--- config.mk ---
export PLATFORM = asap7
export DESIGN_NAME = imem_loader_flat
export DESIGN_NICKNAME = d
export VERILOG_FILES = /design/src/rtl/imem_loader_pkg.sv /design/src/rtl/imem_loader_if.sv /design/src/rtl/imem_loader_byte_packer.sv /design/src/rtl/imem_loader.sv /design/src/flat_wrapper.sv
export SDC_FILE = /design/constraint.sdc
export NUM_CORES = 1
export LEC_CHECK = 0
export BUFFER_PORTS_ARGS = -buffer_cell BUFx2_ASAP7_75t_R
export CORE_UTILIZATION = 45
export CORNER = TC
export DETAILED_ROUTE_END_ITERATION = 10
export PLACE_DENSITY = 0.66
export SYNTH_ARGS = -nofsm -noshare
export SYNTH_HDL_FRONTEND = slang
export SYNTH_SLANG_ARGS = --single-unit
--- constraint.sdc ---
# times in ps, capacitances in fF
create_clock -name i_clk -period 811 [get_ports i_clk]
set_input_delay 121.65 -clock i_clk [delete_from_list [all_inputs] [get_ports i_clk]]
set_output_delay 121.65 -clock i_clk [all_outputs]
set_load 1 [all_outputs]
--- src/rtl/imem_loader_pkg.sv ---
// Shared types and constants for the instruction-memory loader.
// States, stream field sizes and the header range check live here.
package imem_loader_pkg;

   typedef enum logic [1:0] {
      ST_HDR  = 2'd0,
      ST_DATA = 2'd1,
      ST_DONE = 2'd2,
      ST_ERR  = 2'd3
   } state_e;

   localparam int HDR_BYTES      = 4;
   localparam int BYTES_PER_WORD = 4;
   // Header and data words go through one packer, so size it for the longer field.
   localparam int PACK_BYTES     = (HDR_BYTES > BYTES_PER_WORD) ? HDR_BYTES : BYTES_PER_WORD;

   function automatic logic hdr_too_big(input logic [31:0] n, input logic [31:0] depth);
      return (n > depth);
   endfunction

endpackage

--- src/rtl/imem_loader_if.sv ---
// Host byte stream plus imem write port. The loader uses the master view;
// the host and memory side use the slave view.
interface imem_loader_if #(
   parameter int AW = 12
);
   logic          in_valid;
   logic [7:0]    in_data;
   logic          in_ready;
   logic [AW-1:0] mem_addr;
   logic [31:0]   mem_in;
   logic          mem_we;

   modport master (
      input  in_valid, in_data,
      output in_ready, mem_addr, mem_in, mem_we
   );

   modport slave (
      output in_valid, in_data,
      input  in_ready, mem_addr, mem_in, mem_we
   );
endinterface

--- src/rtl/imem_loader_byte_packer.sv ---
// Shifts accepted bytes MSB-first into a 32-bit word; o_word_valid marks the
// cycle in which the final byte is being accepted, with o_word already complete.
module imem_loader_byte_packer
   import imem_loader_pkg::*;
(
   input  logic        i_clk,
   input  logic        i_rst,
   input  logic        i_clr,
   input  logic        i_accept,
   input  logic [7:0]  i_data,
   output logic [31:0] o_word,
   output logic        o_word_valid
);
   localparam int CW = $clog2(PACK_BYTES);

   logic [CW-1:0] r_cnt;
   logic [23:0]   r_shift;

   always_ff @(posedge i_clk) begin
      if (!i_rst || i_clr) begin
         r_cnt   <= '0;
         r_shift <= 24'd0;
      end else if (i_accept) begin
         r_shift <= {r_shift[15:0], i_data};
         r_cnt   <= (r_cnt == CW'(PACK_BYTES - 1)) ? '0 : r_cnt + CW'(1);
      end
   end

   always_comb begin
      o_word       = {r_shift, i_data};
      o_word_valid = i_accept && (r_cnt == CW'(PACK_BYTES - 1));
   end

endmodule

--- src/rtl/imem_loader.sv ---
// Fills imem from a host byte stream (header word count, then data words)
// and holds the processor in reset until the whole image is written.
module imem_loader
   import imem_loader_pkg::*;
#(
   parameter int WORD = 4096,
   parameter int AW   = $clog2(WORD)
)(
   input  logic          i_clk,
   input  logic          i_rst,
   imem_loader_if.master io_bus,
   input  logic          i_reload,
   output logic          o_cpu_rst,
   output logic          o_done,
   output logic          o_err,
   output logic [AW:0]   o_loaded
);
   state_e        r_state;
   state_e        w_next_state;
   logic          w_in_ready;
   logic          w_accept;
   logic [31:0]   w_word;
   logic          w_word_valid;
   logic          w_last;

   logic [AW:0]   r_n;
   logic [AW-1:0] r_wcnt;
   logic [AW:0]   r_loaded;
   logic [AW-1:0] r_mem_addr;
   logic [31:0]   r_mem_in;
   logic          r_mem_we;
   logic          r_cpu_rst;
   logic          r_done;
   logic          r_err;

   imem_loader_byte_packer u_packer (
      .i_clk        (i_clk),
      .i_rst        (i_rst),
      .i_clr        (i_reload),
      .i_accept     (w_accept),
      .i_data       (io_bus.in_data),
      .o_word       (w_word),
      .o_word_valid (w_word_valid)
   );

   // Handshake and last-word detection.
   always_comb begin
      w_in_ready = i_rst && !i_reload && ((r_state == ST_HDR) || (r_state == ST_DATA));
      w_accept   = io_bus.in_valid && w_in_ready;
      w_last     = ({1'b0, r_wcnt} == (r_n - {{AW{1'b0}}, 1'b1}));
   end

   always_ff @(posedge i_clk) begin
      if (!i_rst) begin
         r_state <= ST_HDR;
      end else begin
         r_state <= w_next_state;
      end
   end

   always_comb begin
      w_next_state = r_state;
      if (i_reload) begin
         w_next_state = ST_HDR;
      end else begin
         case (r_state)
            ST_HDR: begin
               if (!w_word_valid) begin
                  w_next_state = ST_HDR;
               end else if (w_word == 32'd0) begin
                  w_next_state = ST_DONE;
               end else if (hdr_too_big(w_word, 32'(WORD))) begin
                  w_next_state = ST_ERR;
               end else begin
                  w_next_state = ST_DATA;
               end
            end
            ST_DATA: begin
               if (w_word_valid && w_last) begin
                  w_next_state = ST_DONE;
               end else begin
                  w_next_state = ST_DATA;
               end
            end
            ST_DONE: w_next_state = ST_DONE;
            ST_ERR:  w_next_state = ST_ERR;
            default: w_next_state = ST_HDR;
         endcase
      end
   end

   // Counters, imem write port and status flags; status follows the next state
   // so cpu_rst drops in the same cycle the final word is written.
   always_ff @(posedge i_clk) begin
      if (!i_rst) begin
         r_n        <= '0;
         r_wcnt     <= '0;
         r_loaded   <= '0;
         r_mem_addr <= '0;
         r_mem_in   <= 32'd0;
         r_mem_we   <= 1'b0;
         r_cpu_rst  <= 1'b1;
         r_done     <= 1'b0;
         r_err      <= 1'b0;
      end else begin
         r_mem_we  <= 1'b0;
         r_cpu_rst <= (w_next_state != ST_DONE);
         r_done    <= (w_next_state == ST_DONE);
         r_err     <= (w_next_state == ST_ERR);
         if (i_reload) begin
            r_n      <= '0;
            r_wcnt   <= '0;
            r_loaded <= '0;
         end else if (w_word_valid && (r_state == ST_HDR)) begin
            r_n    <= w_word[AW:0];
            r_wcnt <= '0;
         end else if (w_word_valid && (r_state == ST_DATA)) begin
            r_mem_in   <= w_word;
            r_mem_addr <= r_wcnt;
            r_mem_we   <= 1'b1;
            r_wcnt     <= r_wcnt + {{(AW-1){1'b0}}, 1'b1};
            r_loaded   <= r_loaded + {{AW{1'b0}}, 1'b1};
         end
      end
   end

   assign io_bus.in_ready = w_in_ready;
   assign io_bus.mem_addr = r_mem_addr;
   assign io_bus.mem_in   = r_mem_in;
   assign io_bus.mem_we   = r_mem_we;
   assign o_cpu_rst       = r_cpu_rst;
   assign o_done          = r_done;
   assign o_err           = r_err;
   assign o_loaded        = r_loaded;

endmodule
--- src/flat_wrapper.sv ---
// flat-port wrapper written by rule: the top's interface ports become plain ports
module imem_loader_flat import imem_loader_pkg::*;
#(
   parameter int WORD = 4096,
   parameter int AW   = $clog2(WORD)
)
  (i_clk, i_rst, i_reload, o_cpu_rst, o_done, o_err, o_loaded, io_bus_in_valid, io_bus_in_data, io_bus_in_ready, io_bus_mem_addr, io_bus_mem_in, io_bus_mem_we);
  imem_loader_if #(.AW(AW)) io_bus_i ();
  input  logic i_clk;
  input  logic i_rst;
  input  logic i_reload;
  output logic o_cpu_rst;
  output logic o_done;
  output logic o_err;
  output logic [AW:0] o_loaded;
  input wire logic [$bits(io_bus_i.in_valid)-1:0] io_bus_in_valid;
  input wire logic [$bits(io_bus_i.in_data)-1:0] io_bus_in_data;
  output wire logic [$bits(io_bus_i.in_ready)-1:0] io_bus_in_ready;
  output wire logic [$bits(io_bus_i.mem_addr)-1:0] io_bus_mem_addr;
  output wire logic [$bits(io_bus_i.mem_in)-1:0] io_bus_mem_in;
  output wire logic [$bits(io_bus_i.mem_we)-1:0] io_bus_mem_we;
  assign io_bus_i.in_valid = io_bus_in_valid;
  assign io_bus_i.in_data = io_bus_in_data;
  assign io_bus_in_ready = io_bus_i.in_ready;
  assign io_bus_mem_addr = io_bus_i.mem_addr;
  assign io_bus_mem_in = io_bus_i.mem_in;
  assign io_bus_mem_we = io_bus_i.mem_we;
  imem_loader #(.WORD(WORD), .AW(AW)) u_core (.i_clk(i_clk), .i_rst(i_rst), .io_bus(io_bus_i), .i_reload(i_reload), .o_cpu_rst(o_cpu_rst), .o_done(o_done), .o_err(o_err), .o_loaded(o_loaded));
endmodule
==> results of run 1 <==
-- critical path, stage by stage --
cell and delay, ps:
BUFx2_ASAP7_75t_R 67, NAND2x1_ASAP7_75t_R 23, OR4x1_ASAP7_75t_R 44, BUFx3_ASAP7_75t_R 50
OR5x1_ASAP7_75t_R 81, OR5x1_ASAP7_75t_R 70, OAI21x1_ASAP7_75t_R 18, AND3x2_ASAP7_75t_R 29
-- per-layer routing --
metal,wire (um),global-route usage [%]
M7,0,0
M6,0,0
M2,594,18.7
M4,112,3.09
M5,43,2.74
M3,571,13.4
-- sequential cells by signal, summed over array words and instances, names as in the netlist --
register and flops:
u_core.io_bus.mem_addr 12, u_core.io_bus.mem_in 32, u_core.io_bus.mem_we 1, u_core.o_cpu_rst 1, u_core.o_done 1, u_core.o_err 1
u_core.o_loaded 13, u_core.r_n 13, u_core.r_state 2, u_core.r_wcnt 12, u_core.u_packer.r_cnt 2, u_core.u_packer.r_shift 24
-- stage by stage --
| stage | worst slack, ps | utilization [%] |
|---|---|---|
| floorplan | 432 | - |
| global placement | 290 | 49.1 |
| detailed placement | 283 | 49.1 |
| CTS | 368 | 52.3 |
| global route | 356 | 52.3 |
| finish | 364 | 52.3 |
-- cells in the mapped netlist (all sizes together) --
| library cell | number |
|---|---|
| AO211 | 1 |
| XOR2 | 11 |
| OR2 | 12 |
| AOI21 | 3 |
| NOR2 | 4 |
| AND2 | 20 |
| AND4 | 7 |
| OR4 | 9 |
| INV | 101 |
| AO21 | 16 |
| OA211 | 72 |
| OA21 | 4 |
| OAI21 | 13 |
| BUF | 36 |
| OR3 | 51 |
| DFFHQN | 114 |
| NAND2 | 44 |
| AND3 | 21 |
| AND5 | 5 |
| NAND3 | 3 |
| AOI22 | 1 |
| OR5 | 6 |
| XNOR2 | 16 |
-- power by group through the flow --
| stage | logic (mW) | registers (mW) | clock network, mW |
|---|---|---|---|
| global route | 0.0113 | 0.170 | 0.195 |
| detailed placement | 0.0106 | 0.175 | 0 |
| global placement | 0.0106 | 0.175 | 0 |
| floorplan | 0.00857 | 0.174 | 0 |
| CTS | 0.0107 | 0.170 | 0.189 |
| finish | 0.0107 | 0.170 | 0.188 |
-- worst max-delay path by stage --
stage / startpoint / endpoint / depth (start not counted)
detailed placement: i_rst / u_core.o_loaded[12]$_SDFFE_PP0P_ / 8
global placement: i_rst / u_core.o_loaded[12]$_SDFFE_PP0P_ / 8
finish: i_rst / u_core.o_loaded[12]$_SDFFE_PP0P_ / 8
global route: i_rst / u_core.o_loaded[12]$_SDFFE_PP0P_ / 8
floorplan: i_rst / u_core.r_wcnt[11]$_SDFFE_PP0P_ / 7
CTS: i_rst / u_core.o_loaded[12]$_SDFFE_PP0P_ / 8
-- logic make-up after synthesis --
family	after synthesis	share of synthesized area, %
AND/OR/NAND/NOR	182	22.6
buffers and inverters	137	9.60
flip-flops	114	45.0
AO/OA/AOI/OAI	110	16.9
XOR/XNOR	27	5.88
-- layout make-up --
type | instances | area (um^2)
sequential | 114 | 33.2
clock buffer | 29 | 5.03
timing repair buffer | 75 | 5.50
clock inverter | 1 | 0.0729
tap | 94 | 2.74
multi-input combinational | 319 | 33.5
fill | 856 | 77.2
inverter | 101 | 4.43
==> reports/results.txt, run 1 <==
The run gives 0 as the number of gates given a new drive strength after cts. The congestion estimate from routability-driven global placement came to 0.519. The post-synthesis cell type count is 27, and the overall via count from detail_route is 4927. The tools report the hold buffer count at CTS as 0. After synthesis, the largest area contributor takes up 45.0% of total cell area.

The cell type contributing the most total cell area after synthesis was DFFHQNx1_ASAP7_75t_R. The power share of the combinational group came out at 2.9%. The cell count after synthesis came out at 570.

The worst setup path is launched from an input port. Along the worst path, the maximum fanout reaches 49. Clock power share: 50.9%. Die footprint: 219 um^2. The tools report the end of the worst register-to-register path as u_core.o_loaded[12]$_SDFFE_PP0P_. The run gives 0 as the number of inserted diodes. At the worst endpoint, the arrival time is 510 ps. Power spread over the standard cell area amounts to 4360 nW/um^2. Data on the critical path is required at its endpoint by 874 ps.

The final count of pins violating max slew is 0, and the count of warnings emitted by yosys is 1. Global routing finished with a remaining overflow of 0. The logs give 296 uW for the internal power and 72.3 uW for the switching power. TritonCTS built the clock tree.

In the layout the commonest cells are 114 x DFFHQNx1_ASAP7_75t_R, 100 x INVx1_ASAP7_75t_R, 75 x BUFx2_ASAP7_75t_R. The run gives 640 as the final net count. Via count of the first global-routing pass: 4660. Combined area of all synthesized cells: 73.8 um^2. Buffers inserted during clock tree synthesis total 17. The run gives 0.00124 V as the worst vdd rail ir drop. In this run the worst hold path is classified as reg2reg. The worst-case register-to-register setup slack was 415 ps; the x dimension of the die was 14.8 um.

The cell area after layout was 84.5 um^2. Pin placement for this block handled 74 I/O pins. By area the synthesized netlist is led by DFFHQNx1_ASAP7_75t_R 45%, OA211x2_ASAP7_75t_R 11%, OR3x1_ASAP7_75t_R 6.0%, INVx1_ASAP7_75t_R 5.9%, NAND2x1_ASAP7_75t_R 5.2%.

Based on the critical path, the design can be clocked at up to 2240 MHz. CTS saw 114 sinks. The startpoint identified for the worst hold timing path is u_core.u_packer.r_shift[0]$_SDFFE_PP0P_.

The flow ran to the end, and the final reports show no timing, DRC or antenna violations. The hold-critical path depth was 1; the number of iterations in the first detailed-routing pass was 4. Power comes to 368 uW. After clock tree synthesis, the clock-pin slew on the worst setup and hold paths is 13 ps. The total placed cells including tap cells was 703; the mean instance size in the synthesized netlist was 0.130 um^2. Counting along the longest clock path gives a buffer depth of 2. The growth of design area from synthesis to finish works out to 14.5%.

Entering global routing, the biggest net connects 63 pins. The floorplan step set the die height to 14.8 um. The logs give 4.61 ps for the setup skew after layout and 45.0% for the post-synthesis sequential area ratio. The first routing iteration left 185 violations. The run gives 0 as the number of remaining DRC errors. For this configuration, the core starts out at a cell density of 45.7%. STA classifies the critical path endpoint as a register. The number of nets produced by synthesis was 582; the sequential share of power was 46.2%. The number of buffers inserted to repair setup after CTS is 0, and the tightest hold margin is 57.0 ps.

After routing, the total negative slack on setup checks comes to 0 ps. Post-detailed-placement cell area: 79.4 um^2. Leaving out fill and tap cells, the most frequent cell in the layout is DFFHQNx1_ASAP7_75t_R.

The switching share of power is 19.6%, and the number of core rows is 47. The proportion of layout cells with a drive suffix above 1 is 37.9%. The critical register-to-register path startpoint is u_core.u_packer.r_cnt[0]$_SDFFE_PP0P_.

The port buffer count was 73; the relative slew slack was 25.8%. Measured in cells, the most critical reg-to-reg path has a length of 7. The setup path with the least slack is of type in2reg. The finished layout holds 733 standard cells, fillers aside. The worst hold path terminates at u_core.u_packer.r_shift[8]$_SDFFE_PP0P_. The worst path needs 447 ps of the cycle, external delays included. The detailed placement HPWL was 935 um. The logs give 1320 um for the aggregate routed wire length and 0 for the number of failing setup endpoints in the final timing report. For the pin with the worst max-slew slack, the measured transition is 237 ps.

The ratio of routed vias to standard cells came out at 6.72. The number of antenna-violating nets in the routed design is 0, and the depth of the CTS H-tree is 4. After detailed routing, the average wire length per cell comes to 1.80 um. The flop and latch count out of synthesis came out at 114.

The total leakage power came out at 86.8 nW. The tree is rooted in a BUFx4_ASAP7_75t_R. Global routing consumed, over all layers together, 7.67% of the routing resources. The number of hold-slack violations in the final timing report is 0, and the number of max-cap violations is 0.

Setup repair after global routing left no endpoint under its margin. The logs give 2150 um for the first-pass GRT wire length and 83 ps for the clock latency on the worst-skew pair. After floorplanning, the core was sized to cover 162 um^2. Dividing the final minimum period by the clock period gives 55.2%.
Power figures use the tool's default switching activity.
==> run 2, diff against run 1 <==
--- a/config.mk
+++ b/config.mk
@@ -5,11 +5,12 @@
 export SDC_FILE = /design/constraint.sdc
 export NUM_CORES = 1
 export LEC_CHECK = 0
+export ABC_AREA = 1
 export BUFFER_PORTS_ARGS = -buffer_cell BUFx2_ASAP7_75t_R
 export CORE_UTILIZATION = 45
 export CORNER = TC
 export DETAILED_ROUTE_END_ITERATION = 10
-export PLACE_DENSITY = 0.66
+export PLACE_DENSITY = 0.68
 export SYNTH_ARGS = -nofsm -noshare
 export SYNTH_HDL_FRONTEND = slang
 export SYNTH_SLANG_ARGS = --single-unit
==> constraint.sdc (replaced) <==
# times in ps, capacitances in fF
create_clock -name i_clk -period 390 [get_ports i_clk]
set_input_delay 58.5 -clock i_clk [delete_from_list [all_inputs] [get_ports i_clk]]
set_output_delay 58.5 -clock i_clk [all_outputs]
set_load 1 [all_outputs]
==> run 2 against run 1 <==
Net effect: die area increased by 15%; critical endpoint is now u_core.r_state[1]$_SDFF_PN0_; flip-flop and latch count is the same; largest cell class unchanged; sequential power rose by 110%; sequential share of layout area decreased by 5.9 points; synthesized cell count is 23% higher; final area increased by 18%; worst setup slack worse by 300 ps; routed wire length rose by 26%; register-to-register slack lost 350 ps; combinational power rose to 3.1 times the previous value; synthesized area rose by 17%; final cell count grew 21%.
==> reports/results.txt, run 2 <==
The critical path goes through NAND2x1, NOR2x2, XOR2x1, XOR2x2, NAND2x1, NOR2x1, NAND2x2, NOR2x1, OA21x2. The tools report the critical register-to-register path startpoint as u_core.r_n[2]$_SDFFE_PP0P_. Sorting the synthesized cells by area gives the leading types as DFFHQNx1_ASAP7_75t_R 38%, OA21x2_ASAP7_75t_R 16%, NAND2x1_ASAP7_75t_R 6.8%, INVx1_ASAP7_75t_R 6.3%, NOR2x1_ASAP7_75t_R 5.2%.

The final clock period utilization by the worst path is 82.7%. The most used flip-flop cell after synthesis is DFFHQNx1_ASAP7_75t_R. The setup skew after layout is 5.10 ps. In the global route stage, overall resource usage came out at 8.42%. The die footprint came out at 252 um^2. The aggregate routed wire length is 1660 um, and the wire length on M4 is 127 um.

The leftover overflow at the end of global routing came out at 0. The flow ran to the end, and the final reports show no timing, DRC or antenna violations. Routability-driven placement finished with a final weighted congestion of 0.552. CTS placed an instance of BUFx4_ASAP7_75t_R at the clock tree root. Across all layers, the routed design uses 5807 vias. The tool flagged a number of max-cap violations equal to 0.

The depth of the CTS H-tree came out at 4. The share of the Yosys chip area taken by registers is 38.4%. The number of hold-slack violations in the final timing report was 0; the post-route setup TNS was 0 ps.

The number of gates given a new drive strength after cts is 0, and the wire length on M2 is 690 um. The worst setup path is captured at a register. Setup repair after global routing left no endpoint under its margin. The tools report the clock latency on the worst-skew pair as 83 ps. Sink count of the clock tree: 114. The run gives 0 as the number of failing setup endpoints in the final timing report. The run gives 2680 um as the first-pass GRT wire length. Count of warnings emitted by yosys: 1. In this run the static leakage power is 104 nW.

The sum of internal, switching and leakage power was 861 uW; the number of buffers on the longest clock path was 2. After clock tree synthesis, the clock-pin slew on the worst setup and hold paths is 15 ps. The port buffer count was 73. For this run, the top clock speed supported by timing is 3100 MHz. Pin slew with the least headroom to its limit: 153 ps. In this run the post-CTS setup repair buffer count came out at 0.

Flop and latch count out of synthesis: 114. Leading cell type in the layout, fill and taps excluded: OA21x2_ASAP7_75t_R. After floorplanning, the core was divided into 51 placement rows.

Once detailed placement completed, the half-perimeter wirelength came to 1230 um. Maximum fanout encountered on the critical timing path: 8. Cell family contributing the most delay on the critical path: simple AND/OR/NAND/NOR gates.

Relative to the synthesized area, the layout overhead comes to 14.9%. The first element of the critical path was u_core.r_n[2]$_SDFFE_PP0P_. After technology mapping, the gate count stands at 701. The initial utilization of the core area, before any placement, comes to 45.4%.

The total area inside the core boundary comes to 190 um^2. The routed wire length per instance is 1.87 um. Entering global routing, the biggest net connects 47 pins.

The nature of the critical path startpoint is a register. The run gives 93.0 um^2 as the post-detailed-placement cell area. The dominant cell by count in the synthesized netlist is OA21x2_ASAP7_75t_R. The logs give 0 for the number of antenna-violating nets in the routed design and 52.1% for the relative slew slack.

Critical setup path kind: reg2reg. Leaving out fill and tap cells, the most frequent cells in the layout are 133 x OA21x2_ASAP7_75t_R, 125 x INVx1_ASAP7_75t_R, 114 x DFFHQNx1_ASAP7_75t_R. Pin placement for this block handled 74 I/O pins.

Summed over all instances, the cell type with the most area after synthesis is DFFHQNx1_ASAP7_75t_R. After routing the design area is 99.3 um^2. Together, buffers and inverters on the worst path number 0. In the final design database the tool counted 783 nets.

Buffers inserted during clock tree synthesis total 17. The worst path in the final design needs a cycle of 323 ps, including I/O delays and setup. The via count of the first global-routing pass was 5646. The number of inserted diodes was 0. The delay of the slowest critical-path stage came out at 79 ps.

TritonCTS built the clock tree. For the number of remaining DRC errors, the log shows 0. The netlist uses 32 different library cells.

In the synthesized netlist, the cells that appear most often are 133 x OA21x2_ASAP7_75t_R, 125 x INVx1_ASAP7_75t_R, 114 x DFFHQNx1_ASAP7_75t_R, 67 x NAND2x1_ASAP7_75t_R, 51 x NOR2x1_ASAP7_75t_R. The flip-flop count of the largest register after layout is 32, and the final count of pins violating max slew is 0. A synthesized cell averages 0.123 um^2.

For the worst setup path, the data required time is 459 ps. In this run, the number of DRC markers left after iteration 0 of detailed routing was 95. The number of nets produced by synthesis was 713.

In this run the power density over the cells is 8670 nW/um^2. For the worst vdd rail ir drop, the log shows 0.00311 V. In the routed layout, each cell is associated on average with a via count of 6.55.

For this design, the CTS-stage hold fixing added 0 buffers. The synthesized netlist occupies a cell area of 86.5 um^2. The fraction of registers with async set/reset is 0%, and the sum of M3 wire segment lengths after detailed routing is 796 um. The number of iterations in the first detailed-routing pass is 4.

X dimension of the die: 15.9 um. The die outline height is 15.9 um, and the arrival time of data at the critical path endpoint is 392 ps. In the final layout, the share of cells above drive strength 1 is 39.3%. The startpoint identified for the worst hold timing path is io_bus_in_data[5]. Among all stages on the critical path, the largest delay is contributed by DFFHQNx1_ASAP7_75t_R. Path type of the worst min-delay path: in2reg. The fraction of synthesized cell area taken by the top area cell type works out to 38.4%.
-- run 2: layout make-up --
class	instances	area, um^2
Timing Repair Buffer	86	6.46
Clock buffer	26	5.74
Multi-Input combinational cell	422	44.6
Clock inverter	6	0.554
Fill cell	993	91.0
Tap cell	102	2.97
Inverter	130	5.77
Sequential cell	114	33.2
-- run 2: worst paths after layout --
kind                                                             end  slack (ps)  cells after the start
worst max-delay path                    u_core.r_state[1]$_SDFF_PN0_          67                      9
worst min-delay path            u_core.io_bus.mem_in[5]$_SDFFE_PN0P_           7                      2
worst max register to register          u_core.r_state[1]$_SDFF_PN0_          67                      9
worst min register to register       u_core.o_loaded[5]$_SDFFE_PP0P_          59                      1
-- run 2: kinds of logic after synthesis --
group | Yosys count | synth area share [%]
buf+inv | 165 | 10.0
flops | 114 | 38.4
xor+xnor | 22 | 4.10
simple gates | 198 | 23.0
compound gates | 202 | 24.5
-- run 2: through the flow --
stage	hold WS (ps)	util (%)	worst slack [ps]	cells
after global placement	58.3	48.9	57.3	854
after global routing	1.72	52.2	54.3	886
final	6.69	52.2	67.5	886
after detailed placement	58.8	48.9	51.6	854
after CTS	4.21	52.2	66.7	886
after floorplan	55.6	-	88.5	701
-- run 2: where the power goes --
part           switching [mW]  internal, mW
Clock                   0.159         0.316
Sequential            0.00162         0.351
Combinational          0.0212        0.0121
Total                   0.182         0.679
-- run 2: routing by layer --
| layer | vias up | track usage [%] | part of all wire (%) |
|---|---|---|---|
| M7 | - | 0 | 0 |
| M6 | 0 | 0 | 0 |
| M5 | 0 | 2.46 | 2.7 |
| M4 | 47 | 2.77 | 7.7 |
| M3 | 262 | 16.6 | 48 |
| M2 | 3143 | 19.3 | 42 |
| M1 | 2355 | - | - |
==> run 3, diff against run 2 <==
==> constraint.sdc (replaced) <==
# times in ps, capacitances in fF
create_clock -name i_clk -period 270 [get_ports i_clk]
set_input_delay 40.5 -clock i_clk [delete_from_list [all_inputs] [get_ports i_clk]]
set_output_delay 40.5 -clock i_clk [all_outputs]
set_load 1 [all_outputs]
==> run 3 against run 2 <==
Net effect: the run now ends with negative setup slack unresolved; final cell count up 7.7%; hold slack got worse by 1.8 ps; total power up 39%; die area unchanged; clock-buffer cell count grew 2; routed wire length grew 3.6%; clock skew up 0.14 ps; core utilization increased by 3.0 points; maximum frequency increased by 15%; worst setup slack worse by 78 ps; critical path type unchanged; largest power group unchanged.
==> reports/results.txt, run 3 (synthesis results as in run 2) <==
The number of hold-slack violations in the final timing report came out at 0. The sum of M3 wire segment lengths after detailed routing is 822 um, and the non-filler instance count after layout is 954. Using the TritonRoute via totals, the vias-per-cell ratio works out to 6.39. The leftover overflow at the end of global routing came out at 0. 0 antenna diodes ended up in the layout.

Of the total power, the share spent switching nets is 20.9%. At the placement stage, the worst setup path has a slack of -15.0 ps. For this run, design rule violations remaining after detail routing come to 0. Dividing total power by cell area gives a power density of 11400 nW/um^2. For this run, the slowest stage of the critical path takes 61 ps. The run gives 252 um^2 as the die footprint.

Traced cell by cell, the critical path runs through BUFx3, AND2x2, NAND2x1, NAND2x1, XOR2x2, NOR3x1, NAND3x2, OAI22x1, NAND2x1. Detailed router's first-iteration violation count: 99. For the switching power, the log shows 250 uW. The largest net degree at the start of global routing was 47; the via count of the first global-routing pass was 5730. The routability-driven placement congestion ratio is 0.570, and the die outline height is 15.9 um. Clock-pin slew was measured on the worst setup and hold paths at 15 ps.

The H-tree was split into 4 levels. The run finished, with violations left. The run gives 6092 as the overall via count from detail_route. The placed instances occupy a cell area of 98.5 um^2. Setup repair after global routing could not meet its margin everywhere. The proportion of layout cells with a drive suffix above 1 was 44.6%; the pin slew with the least headroom to its limit was 138 ps. Power comes to 1.20 mW. The internal power came out at 945 uW. The worst setup path is launched from a register.

The growth of design area from synthesis to finish came out at 21.4%. The initial cell density of the core came out at 45.4%. Clock latency on the worst-skew pair: 83 ps. After detailed routing, the total wire length is 1720 um. The final reports fail on negative setup slack. Max-cap violations in this run came to 0. The longest clock path from root to sink contains 2 buffers. The relative slew slack came out at 56.9%. Between clock sinks in the finished design, the worst skew comes to 5.25 ps. The flip-flop count of the largest register after layout is 32, and the arrival time of data at the critical path endpoint is 347 ps. The tools report the TritonCTS buffer count as 17. TritonCTS built the clock tree. The path type of the worst min-delay path was in2reg.

Summing all multi-input logic gate instances after layout gives 44.6 um^2. From left edge to right edge, the die measures 15.9 um. Leaving out fill and tap cells, the most frequent cell in the layout is OA21x2_ASAP7_75t_R. Critical setup path kind: reg2reg. The detailed placement HPWL was 1290 um; the maximum achievable frequency was 3560 MHz. The critical path's slowest cell is DFFHQNx1_ASAP7_75t_R. The analysis attributes to cell leakage a power of 116 nW. The final count of pins violating max slew is 0. After the last flow step, the layout net total stands at 851. The library cells used most frequently in the layout, excluding fill and tap cells, are 133 x OA21x2_ASAP7_75t_R, 122 x INVx1_ASAP7_75t_R, 114 x DFFHQNx1_ASAP7_75t_R.

Library cell appearing most often on the critical path: NAND2x1_ASAP7_75t_R. In the final layout, flip-flops and latches occupy 33.2 um^2. The shortest clock period the worst path allows after layout was 281 ps; the worst vdd rail ir drop was 0.00389 V. The share of total power dissipated in sequential elements is 42.6%.

The slack of the critical path was -10.8 ps; the global-route total usage across every layer was 8.63%. The buffering stage count on the worst path with inverters included was 1. For the sink count of the clock tree, the log shows 114. The tools report the number of top-level pins as 74. In this design, the largest share of critical-path delay is due to simple AND/OR/NAND/NOR gates.

The tools report the wire length on M4 as 157 um. The area of the core region is 190 um^2. Wire length on M2: 701 um.

For the final routed database, the setup TNS stands at -47.5 ps. Combinational cells account for 4.6% of the total power. The worst path uses 104% of the clock period. Type of element capturing the critical path: a register.

The count of buffers added on input and output ports is 73. In this run the worst path has a maximum fanout of 7. The cell area after layout was 105 um^2; the number of failing setup endpoints in the final timing report was 5. The logs give 52.8% for the clock power share and 0 for the number of antenna-violating nets in the routed design. The first global-routing pass estimated 2730 um of wire. For the required arrival time at the worst endpoint, the log shows 336 ps.

After detailed routing, the average wire length per cell comes to 1.80 um. The first detailed-routing pass took 4 iterations. The buffer type at the clock tree root was BUFx4_ASAP7_75t_R. Total placed cells including tap cells: 914.

The logs give 988 for the number of filler cells placed in the layout and 51 for the number of core rows.
==> run 3: cell count changes in the layout (fill, tap and decap cells not counted), moves of 2 or more <==
cell | before | now
BUFx10_ASAP7_75t_R | 17 | 19
BUFx2_ASAP7_75t_R | 74 | 81
BUFx24_ASAP7_75t_R | 4 | 2
BUFx3_ASAP7_75t_R | 13 | 70
BUFx6f_ASAP7_75t_R | 0 | 5
INVx1_ASAP7_75t_R | 125 | 122
INVx2_ASAP7_75t_R | 4 | 7
INVx6_ASAP7_75t_R | 2 | 0
==> run 3: through the flow <==
stage	hold slack, ps	utilization, %
floorplan	48.7	-
global placement	58.0	51.8
detailed placement	58.7	51.8
CTS	0.0517	54.8
global route	0.524	55.2
finish	4.93	55.2
==> run 3: worst register-to-register path, stage delays in order, from the launching register on <==
cell                  delay (ps)
DFFHQNx1_ASAP7_75t_R          61
BUFx3_ASAP7_75t_R             34
AND2x2_ASAP7_75t_R            26
NAND2x1_ASAP7_75t_R           18
NAND2x1_ASAP7_75t_R           15
XOR2x2_ASAP7_75t_R            36
NOR3x1_ASAP7_75t_R            17
NAND3x2_ASAP7_75t_R           27
OAI22x1_ASAP7_75t_R           15
NAND2x1_ASAP7_75t_R           15
==> run 3: metal layers <==
layer  global-route usage (%)  part of all wire, %  up-vias
M2                       20.1                   41     3243
M3                       16.8                   48      303
M7                          0                    0        -
M5                       2.51                  2.3        0
M1                          -                    -     2492
M6                          0                    0        0
M4                       2.70                  9.1       54
==> run 3: worst paths after layout <==
path                                                                 to                             from  slack [ps]  depth (start not counted)
worst min register to register          u_core.o_loaded[5]$_SDFFE_PP0P_  u_core.o_loaded[5]$_SDFFE_PP0P_          59                          1
worst min-delay path            u_core.u_packer.r_shift[6]$_SDFFE_PP0P_                io_bus_in_data[6]           5                          3
worst max register to register              u_core.o_cpu_rst$_SDFF_PN1_       u_core.r_n[1]$_SDFFE_PP0P_         -11                          9
worst max-delay path                        u_core.o_cpu_rst$_SDFF_PN1_       u_core.r_n[1]$_SDFFE_PP0P_         -11                          9
==> run 3: final cells by class <==
cell class | instances | share of cell area, %
clock buffers | 28 | 5.16
flip-flops and latches | 114 | 31.6
well taps | 102 | 2.83
inverters | 130 | 5.54
repair buffers | 154 | 12.0
multi-input cells | 422 | 42.5
clock inverters | 4 | 0.305
==> run 3: power by group through the flow <==
stage	clock network (mW)	registers, mW	logic (mW)
2_1_floorplan	0	0.524	0.0381
3_5_place_dp	0	0.524	0.0535
6_report	0.631	0.510	0.0551
3_3_place_gp	0	0.524	0.0531
5_1_grt	0.653	0.509	0.0578
4_1_cts	0.636	0.510	0.0538
==> run 3: repair_timing <==
item / 4_1_cts / 5_1_grt
hold buffers: 0 / 5
gates resized for setup: 2 / 5
setup buffers: 1 / 2
pin swaps: 2 / 4
endpoints found under the hold margin: 0 / 6
endpoints found under the setup margin: 26 / 22
